<file path="src/rtl/dff_deserializer.sv">
// -----------------------------------------------------------------------------
// dff_deserializer
//
// Samples a registered serial bit stream whenever bit_valid is high and
// packs the bits into WIDTH-bit words. Completed words are presented on a
// valid/ready port. The bit input cannot be stalled, so two words are
// buffered: the output register and one pending register. A word that
// completes while both are full is dropped, and the sticky overflow flag
// is set.
//
// Parameters
//   WIDTH      bits per word (2..32)
//   MSB_FIRST  0: the first bit lands in word bit 0
//              1: the first bit lands in word bit WIDTH-1
//
// Ports
//   clk         rising-edge clock
//   rst         asynchronous active-low reset
//   clear       synchronous flush; overrides every other input
//   bit_in      serial data (DFF q)
//   bit_valid   accept bit_in on this edge
//   word_out    assembled word; held while word_valid & !word_ready
//   word_valid  word_out holds an unconsumed word
//   word_ready  consumer takes word_out when word_valid is also high
//   bit_count   number of bits in the partial word (0..WIDTH-1)
//   overflow    sticky flag; a completed word was dropped
// -----------------------------------------------------------------------------
module dff_deserializer #(
  parameter int WIDTH     = 8,
  parameter bit MSB_FIRST = 1'b0,
  localparam int CW       = $clog2(WIDTH + 1)
) (
  input  logic             clk,
  input  logic             rst,
  input  logic             clear,
  input  logic             bit_in,
  input  logic             bit_valid,
  output logic [WIDTH-1:0] word_out,
  output logic             word_valid,
  input  logic             word_ready,
  output logic [CW-1:0]    bit_count,
  output logic             overflow
);

  // Buffer occupancy.
  typedef enum logic [1:0] {
    EMPTY = 2'd0,
    ONE   = 2'd1,
    TWO   = 2'd2
  } state_t;

  localparam logic [CW-1:0] LAST = CW'(WIDTH - 1);

  state_t           state,    state_nx;
  logic [WIDTH-1:0] shreg,    shreg_nx;
  logic [WIDTH-1:0] out_q,    out_nx;
  logic [WIDTH-1:0] pend_q,   pend_nx;
  logic [CW-1:0]    cnt,      cnt_nx;
  logic             ovf_q,    ovf_nx;

  logic [CW-1:0]    pos;
  logic [WIDTH-1:0] word_new;
  logic             complete;
  logic             take;

  // Bit position written by the current bit.
  assign pos = MSB_FIRST ? (LAST - cnt) : cnt;

  // Partial word with the current bit already merged in, so a completing
  // word includes the bit accepted on that same edge.
  always_comb begin
    word_new = shreg;
    for (int i = 0; i < WIDTH; i++) begin
      if (pos == CW'(i)) word_new[i] = bit_in;
    end
  end

  assign complete   = bit_valid && (cnt == LAST);
  assign word_valid = (state != EMPTY);
  assign take       = word_valid && word_ready;

  // Next-state and datapath.
  always_comb begin
    // NOTE: every signal assigned here gets a default first, so no path
    // leaves one unassigned and no latch is inferred.
    state_nx = state;
    shreg_nx = shreg;
    out_nx   = out_q;
    pend_nx  = pend_q;
    cnt_nx   = cnt;
    ovf_nx   = ovf_q;

    // Collection continues in every state; bits are never dropped.
    if (bit_valid) begin
      if (complete) begin
        shreg_nx = '0;
        cnt_nx   = '0;
      end else begin
        shreg_nx = word_new;
        cnt_nx   = cnt + 1'b1;
      end
    end

    unique case (state)
      EMPTY: begin
        if (complete) begin
          state_nx = ONE;
          out_nx   = word_new;
        end
      end
      ONE: begin
        if (take && !complete) begin
          state_nx = EMPTY;
        end else if (take && complete) begin
          out_nx   = word_new;           // back-to-back, no bubble
        end else if (complete) begin
          state_nx = TWO;
          pend_nx  = word_new;
        end
      end
      TWO: begin
        if (take && !complete) begin
          state_nx = ONE;
          out_nx   = pend_q;
        end else if (take && complete) begin
          out_nx   = pend_q;
          pend_nx  = word_new;
        end else if (complete) begin
          ovf_nx   = 1'b1;               // new word dropped, buffers kept
        end
      end
      default: state_nx = EMPTY;
    endcase

    // Flush overrides everything, including a handshake this cycle.
    if (clear) begin
      state_nx = EMPTY;
      shreg_nx = '0;
      out_nx   = '0;
      pend_nx  = '0;
      cnt_nx   = '0;
      ovf_nx   = 1'b0;
    end
  end

  // NOTE: the pending register is reset along with the rest even though it
  // is only read after being written; this keeps every register in a known
  // state and makes reset and clear identical.
  always_ff @(posedge clk or negedge rst) begin
    if (!rst) begin
      state  <= EMPTY;
      shreg  <= '0;
      out_q  <= '0;
      pend_q <= '0;
      cnt    <= '0;
      ovf_q  <= 1'b0;
    end else begin
      // NOTE: non-blocking assignments so every register samples the
      // pre-edge values computed above, independent of statement order.
      state  <= state_nx;
      shreg  <= shreg_nx;
      out_q  <= out_nx;
      pend_q <= pend_nx;
      cnt    <= cnt_nx;
      ovf_q  <= ovf_nx;
    end
  end

  assign word_out  = out_q;
  assign bit_count = cnt;
  assign overflow  = ovf_q;

  // The partial-word counter wraps at WIDTH-1 and never shows WIDTH.
  a_count_bound : assert property (@(posedge clk) disable iff (!rst)
    cnt <= LAST);

  // Output is held while the consumer stalls.
  a_hold : assert property (@(posedge clk) disable iff (!rst)
    (word_valid && !word_ready && !clear) |=> (word_valid && $stable(word_out)));

  c_back_to_back : cover property (@(posedge clk) disable iff (!rst)
    !clear && state == ONE && take && complete);

  c_overflow_drop : cover property (@(posedge clk) disable iff (!rst)
    !clear && state == TWO && !take && complete);

endmodule

</file>
<file path="config.mk">
export PLATFORM = asap7
export DESIGN_NAME = dff_deserializer
export DESIGN_NICKNAME = d
export VERILOG_FILES = /design/src/rtl/dff_deserializer.sv
export SDC_FILE = /design/constraint.sdc
export NUM_CORES = 1
export LEC_CHECK = 0
export ABC_AREA = 1
export BUFFER_PORTS_ARGS = -buffer_cell BUFx2_ASAP7_75t_R
export CAP_MARGIN = 20
export CORE_UTILIZATION = 30
export CORNER = TC
export CTS_BUF_LIST = BUFx16f_ASAP7_75t_R
export CTS_CLUSTER_DIAMETER = 30
export DETAILED_ROUTE_END_ITERATION = 8
export HOLD_SLACK_MARGIN = 6.0
export PLACE_DENSITY = 0.53
export SYNTH_ARGS = -nofsm -noshare
export SYNTH_HDL_FRONTEND = slang
export SYNTH_SLANG_ARGS = --single-unit
</file>
<file path="constraint.sdc">
# times in ps, capacitances in fF
create_clock -name clk -period 370 [get_ports clk]
set_clock_uncertainty 5 [all_clocks]
set_input_delay 18.5 -clock clk [delete_from_list [all_inputs] [get_ports clk]]
set_output_delay 18.5 -clock clk [all_outputs]
set_load 1 [all_outputs]
</file>
==> impl_results.md, run 1 <==
* Post-Place Cells at 345
* Delay of the slowest critical-path stage at 86 ps
* Adder-cell share of the synthesized area at 0
* Core Box Area at 101 um2
* Fin. Hold Viols at 0
* Die H at 12.2 um
* CP endpoint kind: register
* Leakage at 27.1 nW
* CP required at 398 ps
* Top cell type's share of synthesized area at 0.374
* WS Path Type: reg -> reg
* Nets at 286
* Minimum clock period at 319 ps
* Grt total ovfl at 0
* DR iter-0 viols at 57
* Max Fclk at 3.13 GHz
* Fin crit share at 0.862
* Wire length on M4 at 40 um
* Critical path origin: bit_count[0]
* Crit-path max FO at 9
* DR vias/cell at 5.92
* WL M2 at 243 um
* Power per cell area at 7160 nW/um2
* CP delay by family, top: simple AND/OR/NAND/NOR gates
* Post-route insts no fill at 354
* Root buf cell: BUFx16f
* DRT Pass-1 Iters at 3
* First-pass GRT wire length at 960 um
* CTS Sinks at 31
* Vias post-DR at 2,094
* #FFs+latches synth at 31
* Max_slew headroom at 0.565
* H-tree Lvls at 2
* Initial core utilization at 0.310
* CTS tree: built
* Largest cells by area after synthesis: DFFASRHQNx1, OAI21x1, NAND3x1, NAND2x1, AO21x1
* Clock transition time at the flip-flop clock pins of the worst setup and hold paths at 10 ps
* Vias in the first global route at 2,016
* Antenna cells at 0
* CP Cell Sequence: NOR2x2 > NAND2x2 > NOR2x2 > NAND3x2 > INVx3 > OAI21x1 > NAND2x1
* WL/cell at 1.59 um
* Critical path depth at 7
* Number of synthesis warnings at 1
* Setup bufs post-CTS at 0
* Synth Area per Inst at 0.138 um2
* Port Buffer Count at 19
* Compound-cell area share of the yosys netlist at 0.277
* Worst setup SP type: register
* Worst-Skew Late Latency at 40 ps
* Post-Syn Area at 31.4 um2
* Synth Flop Type: DFFASRHQNx1
* Unique cell type count in the Yosys netlist at 30
* RSZ-0062 raised after global routing: false
* DR DRC count at 0
* Reg2Reg Setup Slack at 51 ps
* Slew @ Worst Pin at 139 ps
* Final wirelength at 562 um
* Reg2Reg Depth at 7
* Worst Path Buf+Inv at 1
* Multi-input logic area at 16.7 um2
* CTS buffer count at 5
* Critical path's slowest cell: DFFASRHQNx1
* Hold crit path type: in -> async
* Ys async rst share at 1.00
* Most numerous cell on the critical path: NOR2x2
* DIE AREA at 150 um2
* Die width at 12.2 um
* Gpl congestion at 0.513
* Worst setup path end: pend_q[1]
* Critical R2R Capture: pend_q[1]
* Status: finished clean
* Register Area at 11.8 um2
* WP data arrival at 347 ps
* Fraction of layout cells with a size suffix above 1 at 0.182
* Pwr Total at 0.000268 W
* Sum Neg Setup Slack at 0 ps
* Simple-Gate Fraction of Synth Area at 0.255
* WL M3 at 268 um
* Endpoints failing setup at 0
* Top-Level Pins at 20
* Gr usage total at 0.0500
* Maxcap violations at 0
* Combinational family with the most area after synthesis: compound AO/OA/AOI/OAI gates
* Fill cells at 507
* Fin util at 0.369
* Num rows at 37
* Antenna viol nets, final at 0
* Seq/Total Area, Yosys at 0.374
* Dpl hpwl at 427 um
* Largest net degree at the start of global routing at 32
* Max-slew violations at 0
* Area Overhead vs Synth at 19.1%
* Peak supply drop at 2.52 mV
* Clock Path Buffers at 2
* Reg-to-Reg Start: bit_count[0]
* Syn Inst Count at 228
* XOR/XNOR Fraction of Synth Area at 0
* Cell taking the most area after synthesis: DFFASRHQNx1
==> metrics by stage <==
step           hold WS, ps  setup slack [ps]  instance area (um2)
6_report              14.0              51.0                 37.4
5_1_grt               18.4              38.8                 37.4
4_1_cts               15.2              52.7                 37.4
3_5_place_dp          43.5              53.4                 35.5
3_3_place_gp          42.7              52.7                 35.5
2_1_floorplan        -7.66              84.6                 32.7
==> per-layer routing <==
layer | part of all wire | GRT usage
M2 | 0.43 | 0.123
M3 | 0.48 | 0.0937
M4 | 0.071 | 0.0158
M5 | 0.016 | 0.0119
M6 | 0 | 0
M7 | 0 | 0
==> kinds of logic after synthesis <==
family | count (synthesis)
AOI/OAI and AO/OA | 78
and+or+nand+nor | 69
buffers and inverters | 49
DFF | 31
other | 1
==> power by group <==
part	leakage, nW	switching [W]	internal, W
Combinational	20.0	0.0000443	0.0000174
Clock	2.66	0.0000446	0.0000943
Sequential	4.46	0.00000305	0.0000641
Total	27.1	0.0000919	0.000176
==> cells in the final DEF (no fill, tap or decap), types with 2 or more instances in the layout <==
master        n
AND2x2        5
NOR3x1        3
BUFx3         3
AOI21x1      12
OAI21x1      43
AO21x1       18
NAND2x2       2
TIEHIx1      31
INVx3         3
DFFASRHQNx1  31
NAND3x1      16
BUFx2        21
INVx2         4
NAND2x1      19
OR3x1         9
BUFx16f       5
NOR2x2        3
NOR2x1        7
INVx1        34
==> sequential cells by signal (all words and copies together) (netlist names) <==
signal and cells:
pend_q 8, state 2, bit_count 4, word_out 8, overflow 1, shreg 8
==> cell usage after synthesis (all sizes together), types with 3 or more instances <==
| cell | number |
|---|---|
| NOR2 | 10 |
| AOI21 | 12 |
| DFFASRHQN | 31 |
| INV | 40 |
| NOR3 | 3 |
| NAND3 | 17 |
| OR3 | 9 |
| NAND2 | 21 |
| OAI21 | 43 |
| AO21 | 18 |
| AND2 | 6 |
| BUF | 9 |
==> repair_timing <==
action | 4_1_cts | 5_1_grt
hold endpoints to repair | 32 | 0
resized for setup | 0 | 0
hold buffers | 2 | 0
==> cell type report <==
type	count	share of cell area
Clock buffer	5	0.0429
Clock inverter	2	0.00312
Inverter	40	0.0511
Multi-Input combinational cell	147	0.447
Sequential cell	31	0.314
Tap cell	74	0.0577
Tie cell	31	0.0363
Timing Repair Buffer	24	0.0480
==> how the worst min path moves through the flow <==
| stage | from | end |
|---|---|---|
| global route | bit_valid | bit_count[2] |
| detailed placement | bit_valid | bit_count[2] |
| finish | rst | state[0] |
| floorplan | rst | bit_count[0] |
| global placement | bit_valid | bit_count[2] |
| CTS | bit_valid | bit_count[2] |
No activity file was read; power rests on OpenSTA's default activity.
==> run 2: changes to the inputs <==
--- a/config.mk
+++ b/config.mk
@@ -7,14 +7,15 @@
 export LEC_CHECK = 0
 export ABC_AREA = 1
 export BUFFER_PORTS_ARGS = -buffer_cell BUFx2_ASAP7_75t_R
-export CAP_MARGIN = 20
 export CORE_UTILIZATION = 30
 export CORNER = TC
 export CTS_BUF_LIST = BUFx16f_ASAP7_75t_R
 export CTS_CLUSTER_DIAMETER = 30
 export DETAILED_ROUTE_END_ITERATION = 8
+export GPL_TIMING_DRIVEN = 0
 export HOLD_SLACK_MARGIN = 6.0
 export PLACE_DENSITY = 0.53
 export SYNTH_ARGS = -nofsm -noshare
 export SYNTH_HDL_FRONTEND = slang
 export SYNTH_SLANG_ARGS = --single-unit
+export TNS_END_PERCENT = 100
==> impl_results.md, run 2 (same netlist as run 1, synthesis figures left out) <==
* Status: finished clean
* WL/cell at 1.58 um
* Fin crit share at 0.815
* CP required at 384 ps
* Fraction of layout cells with a size suffix above 1 at 0.196
* Slew @ Worst Pin at 143 ps
* First-pass GRT wire length at 948 um
* Hold slack at 11.8 ps
* Max_slew headroom at 0.554
* Critical R2R Capture: word_out[0]
* Post-Place Cells at 349
* Peak supply drop at 3.38 mV
* Top-Level Pins at 20
* Die H at 12.2 um
* Worst-Skew Late Latency at 40 ps
* Hold crit path type: in -> reg
* Area post-placement at 36.1 um2
* Max-slew violations at 0
* Minimum clock period at 301 ps
* Root buf cell: BUFx16f
* Maxcap violations at 0
* Largest net degree at the start of global routing at 32
* Reg2Reg Depth at 7
* H-tree Lvls at 2
* CTS buffer count at 5
* Reg-to-Reg Start: bit_count[2]
* DRT Pass-1 Iters at 2
* Vias post-DR at 2,122
* Crit-path max FO at 10
* Nets at 290
* Hold depth at 4
* CTS Sinks at 31
* Dpl hpwl at 426 um
* RSZ-0062 raised after global routing: false
* Gr usage total at 0.0493
* Antenna cells at 0
* Power per cell area at 7190 nW/um2
* Worst setup SP type: register
* Num rows at 37
* Leakage at 28.3 nW
* Port Buffer Count at 17
* Area Overhead vs Synth at 21.2%
* Post-route insts no fill at 359
* Worst Hold End: state[0]
* WP data arrival at 315 ps
* Max Fclk at 3.32 GHz
* Initial core utilization at 0.310
* Clock transition time at the flip-flop clock pins of the worst setup and hold paths at 10 ps
* Endpoints failing setup at 0
* Most frequent cells in the layout: OAI21x1, INVx1, DFFASRHQNx1, TIEHIx1, BUFx2
* Reg2Reg Setup Slack at 69 ps
* Clock Path Buffers at 2
* Vias in the first global route at 1,999
* CP endpoint kind: register
* Sum Neg Setup Slack at 0 ps
* Hold wc startpoint: clear
* Grt total ovfl at 0
* Fin area at 38.0 um2
* Commonest non-fill, non-tap cell in the layout: OAI21x1
* DR iter-0 viols at 30
* DIE AREA at 150 um2
* Gpl congestion at 0.522
* Fin. Hold Viols at 0
* Die width at 12.2 um
* WS Path Type: reg -> reg
* DR DRC count at 0
* Final wirelength at 567 um
* Antenna viol nets, final at 0
* Core Box Area at 101 um2
* DR vias/cell at 5.91
* CTS tree: built
==> run 2: changes by cell type in the layout (fill, tap and decap cells not counted) <==
cell / change
BUFx6f: +4
BUFx3: -3
BUFx2: +2
BUFx4f: +1
INVx3: +1
==> run 2: worst max-delay path: stages (launching register included) <==
cell         delay (ps)
DFFASRHQNx1          77
NOR2x2               41
INVx3                24
OAI21x1              23
AOI21x1              44
INVx3                20
NAND2x2              23
OAI21x1              19
==> run 2: repair_timing <==
action,CTS,global route
endpoints found under the setup margin,0,0
hold buffers,2,0
endpoints found under the hold margin,32,0
setup buffers,0,0
gates resized for setup,0,0
==> run 2: cell type report <==
cell class                 instances  area, um2
clock inverter                     3      0.190
timing repair buffer              19       1.39
fill                             523       63.4
sequential                        31       11.8
buffer                             9      0.991
tap                               74       2.16
inverter                          40       1.91
clock buffer                       5       1.60
tie                               31       1.36
multi-input combinational        147       16.7
==> run 2: how the worst max path moves through the flow <==
stage                  from           to  slack [ps]  cells past startpoint
2_1_floorplan  bit_count[2]  word_out[0]          85                      7
4_1_cts        bit_count[2]  word_out[4]          65                      7
3_5_place_dp   bit_count[2]  word_out[4]          61                      7
3_3_place_gp   bit_count[2]  word_out[1]          62                      7
5_1_grt        bit_count[2]  word_out[6]          52                      7
6_report       bit_count[2]  word_out[0]          69                      7
==> run 2: report_power, final <==
part	internal, W	switching, W	leakage [nW]
clock network	0.0000955	0.0000469	2.74
registers	0.0000641	0.00000173	4.46
logic	0.0000193	0.0000462	21.1
==> run 2: per-layer routing <==
layer | wire length, um | part of all wire | track usage | up-vias
M5 | 10 | 0.018 | 0.0111 | 0
M3 | 271 | 0.48 | 0.0939 | 80
M6 | 0 | 0 | 0 | 0
M7 | 0 | 0 | 0 | -
M2 | 258 | 0.46 | 0.121 | 1199
M1 | - | - | - | 830
M4 | 26 | 0.046 | 0.0142 | 13
==> run 2: stage by stage <==
| step | utilization | setup slack (ps) | total power, W |
|---|---|---|---|
| CTS | 0.375 | 64.6 | 0.000276 |
| floorplan | - | 84.6 | 0.000121 |
| global placement | 0.356 | 62.3 | 0.000132 |
| detailed placement | 0.356 | 60.6 | 0.000133 |
| global route | 0.375 | 52.4 | 0.000282 |
| finish | 0.375 | 68.6 | 0.000274 |
==> run 3: changes to the inputs <==
==> constraint.sdc (replaced) <==
# times in ps, capacitances in fF
create_clock -name clk -period 306 [get_ports clk]
set_clock_uncertainty 5 [all_clocks]
set_input_delay 15.3 -clock clk [delete_from_list [all_inputs] [get_ports clk]]
set_output_delay 15.3 -clock clk [all_outputs]
set_load 1 [all_outputs]
==> impl_results.md, run 3 (same netlist as run 1, synthesis figures left out) <==
* Endpoints failing setup at 0
* Critical path's slowest cell: DFFASRHQNx1
* CP endpoint kind: register
* DR vias/cell at 5.88
* Hold crit path type: in -> reg
* Area Overhead vs Synth at 22.7%
* Die H at 12.2 um
* Grt total ovfl at 0
* Fin. Hold Viols at 0
* Grt M4 use at 0.0142
* H-tree Lvls at 2
* Port Buffer Count at 17
* Top Usage Layer GRT: M2
* DR iter-0 viols at 21
* Clock transition time at the flip-flop clock pins of the worst setup and hold paths at 10 ps
* CP required at 321 ps
* Commonest non-fill, non-tap cell in the layout: OAI21x1
* Antenna cells at 0
* Delay of the slowest critical-path stage at 58 ps
* Largest net degree at the start of global routing at 32
* Post-CTS sizing at 0
* Num rows at 37
* Area post-placement at 36.1 um2
* Most frequent cells in the layout: OAI21x1, INVx1, DFFASRHQNx1, TIEHIx1, BUFx2
* Multi-input logic area at 16.7 um2
* Global-route M3 utilization at 0.0939
* Die width at 12.2 um
* Gr usage total at 0.0493
* Max_slew headroom at 0.554
* Gpl congestion at 0.522
* Leakage at 29.4 nW
* Top-Level Pins at 20
* DRT Pass-1 Iters at 3
* CTS Sinks at 31
* Root buf cell: BUFx16f
* Final wirelength at 566 um
* Reg2Reg Setup Slack at 19 ps
* WL/cell at 1.56 um
* Max Fclk at 3.49 GHz
* Worst-Skew Late Latency at 40 ps
* WS Path Type: reg -> reg
* Peak supply drop at 4.11 mV
* Fraction of layout cells with a size suffix above 1 at 0.208
* Vias in the first global route at 1,999
* M2 usage at 0.121
* Hold slack at 8.09 ps
* First-pass GRT wire length at 948 um
* Core Box Area at 101 um2
* Status: finished clean
* Nets at 294
* RSZ-0062 raised after global routing: false
* Antenna viol nets, final at 0
* Dpl hpwl at 426 um
* Fill cells at 521
* CP Cell Sequence: BUFx6f > NOR2x2 > NAND2x2 > NOR2x2 > NAND2x1 > OAI21x1 > BUFx2 > NAND3x1 > NAND2x1
* Register Area at 11.8 um2
* Pwr Total at 0.000333 W
* Vias post-DR at 2,136
* CTS buffer count at 5
* Slew @ Worst Pin at 143 ps
* WP data arrival at 302 ps
* Worst Path Buf+Inv at 2
* Worst setup SP type: register
* Crit-path max FO at 8
* Power per cell area at 8650 nW/um2
* DIE AREA at 150 um2
* Initial core utilization at 0.310
* Minimum clock period at 287 ps
* Fin crit share at 0.937
* CTS tree: built
* Clock Path Buffers at 2
* Fin area at 38.5 um2
* CP delay by family, top: simple AND/OR/NAND/NOR gates
* Max-slew violations at 0
* DR DRC count at 0
* Maxcap violations at 0
run 3: cell count changes in the layout (fill, tap and decap cells not counted), sizes merged:
cell and delta:
BUF +4
run 3: area by class of cell:
type                    count  share of cell area
plain buffers               9              0.0257
multi-input cells         147               0.434
clock buffers               5              0.0417
clock inverters             3             0.00492
tie cells                  31              0.0352
inverters                  40              0.0496
well taps                  74              0.0560
flip-flops and latches     31               0.305
repair buffers             23              0.0481
run 3: path summary, 6_finish.rpt:
check	start	end	cells past startpoint
worst max-delay path	bit_count[0]	pend_q[2]	9
worst min-delay path	clear	state[0]	4
worst max register to register	bit_count[0]	pend_q[2]	9
worst min register to register	shreg[5]	shreg[5]	1
max in group asynchronous	rst	shreg[1]	2
min in group asynchronous	rst	word_out[3]	2
run 3: what timing repair did:
item                       4_1_cts  5_1_grt
hold buffers                     2        0
hold endpoints to repair        32        0
setup endpoints to repair        0       24
setup buffers                    0        4
run 3: worst register-to-register path, stage delays in order (launching register included):
cell         delay (ps)
DFFASRHQNx1          58
BUFx6f               26
NOR2x2               23
NAND2x2              24
NOR2x2               30
NAND2x1              17
OAI21x1              10
BUFx2                41
NAND3x1              19
NAND2x1              14
run 3: where the power goes:
| part | switching (W) | total [W] | internal (W) |
|---|---|---|---|
| combinational | 0.0000563 | 0.0000812 | 0.0000249 |
| sequential | 0.00000210 | 0.0000796 | 0.0000775 |
| clock | 0.0000568 | 0.000172 | 0.000115 |
| total | 0.000115 | 0.000333 | 0.000218 |
run 3: routing by layer:
| layer | vias to the layer above | wire length [um] |
|---|---|---|
| M7 | - | 0 |
| M6 | 0 | 0 |
| M5 | 0 | 10 |
| M4 | 13 | 31 |
| M3 | 86 | 269 |
| M2 | 1199 | 256 |
| M1 | 838 | - |
run 3: through the flow:
stage               TNS, ps  worst slack (ps)  cells  utilization
detailed placement    -23.2             -3.44    349        0.356
floorplan                 0              20.6    258            -
finish                    0              19.4    363        0.380
global route              0              4.56    363        0.380
CTS                       0             0.561    359        0.375
global placement      -10.6             -1.67    349        0.356
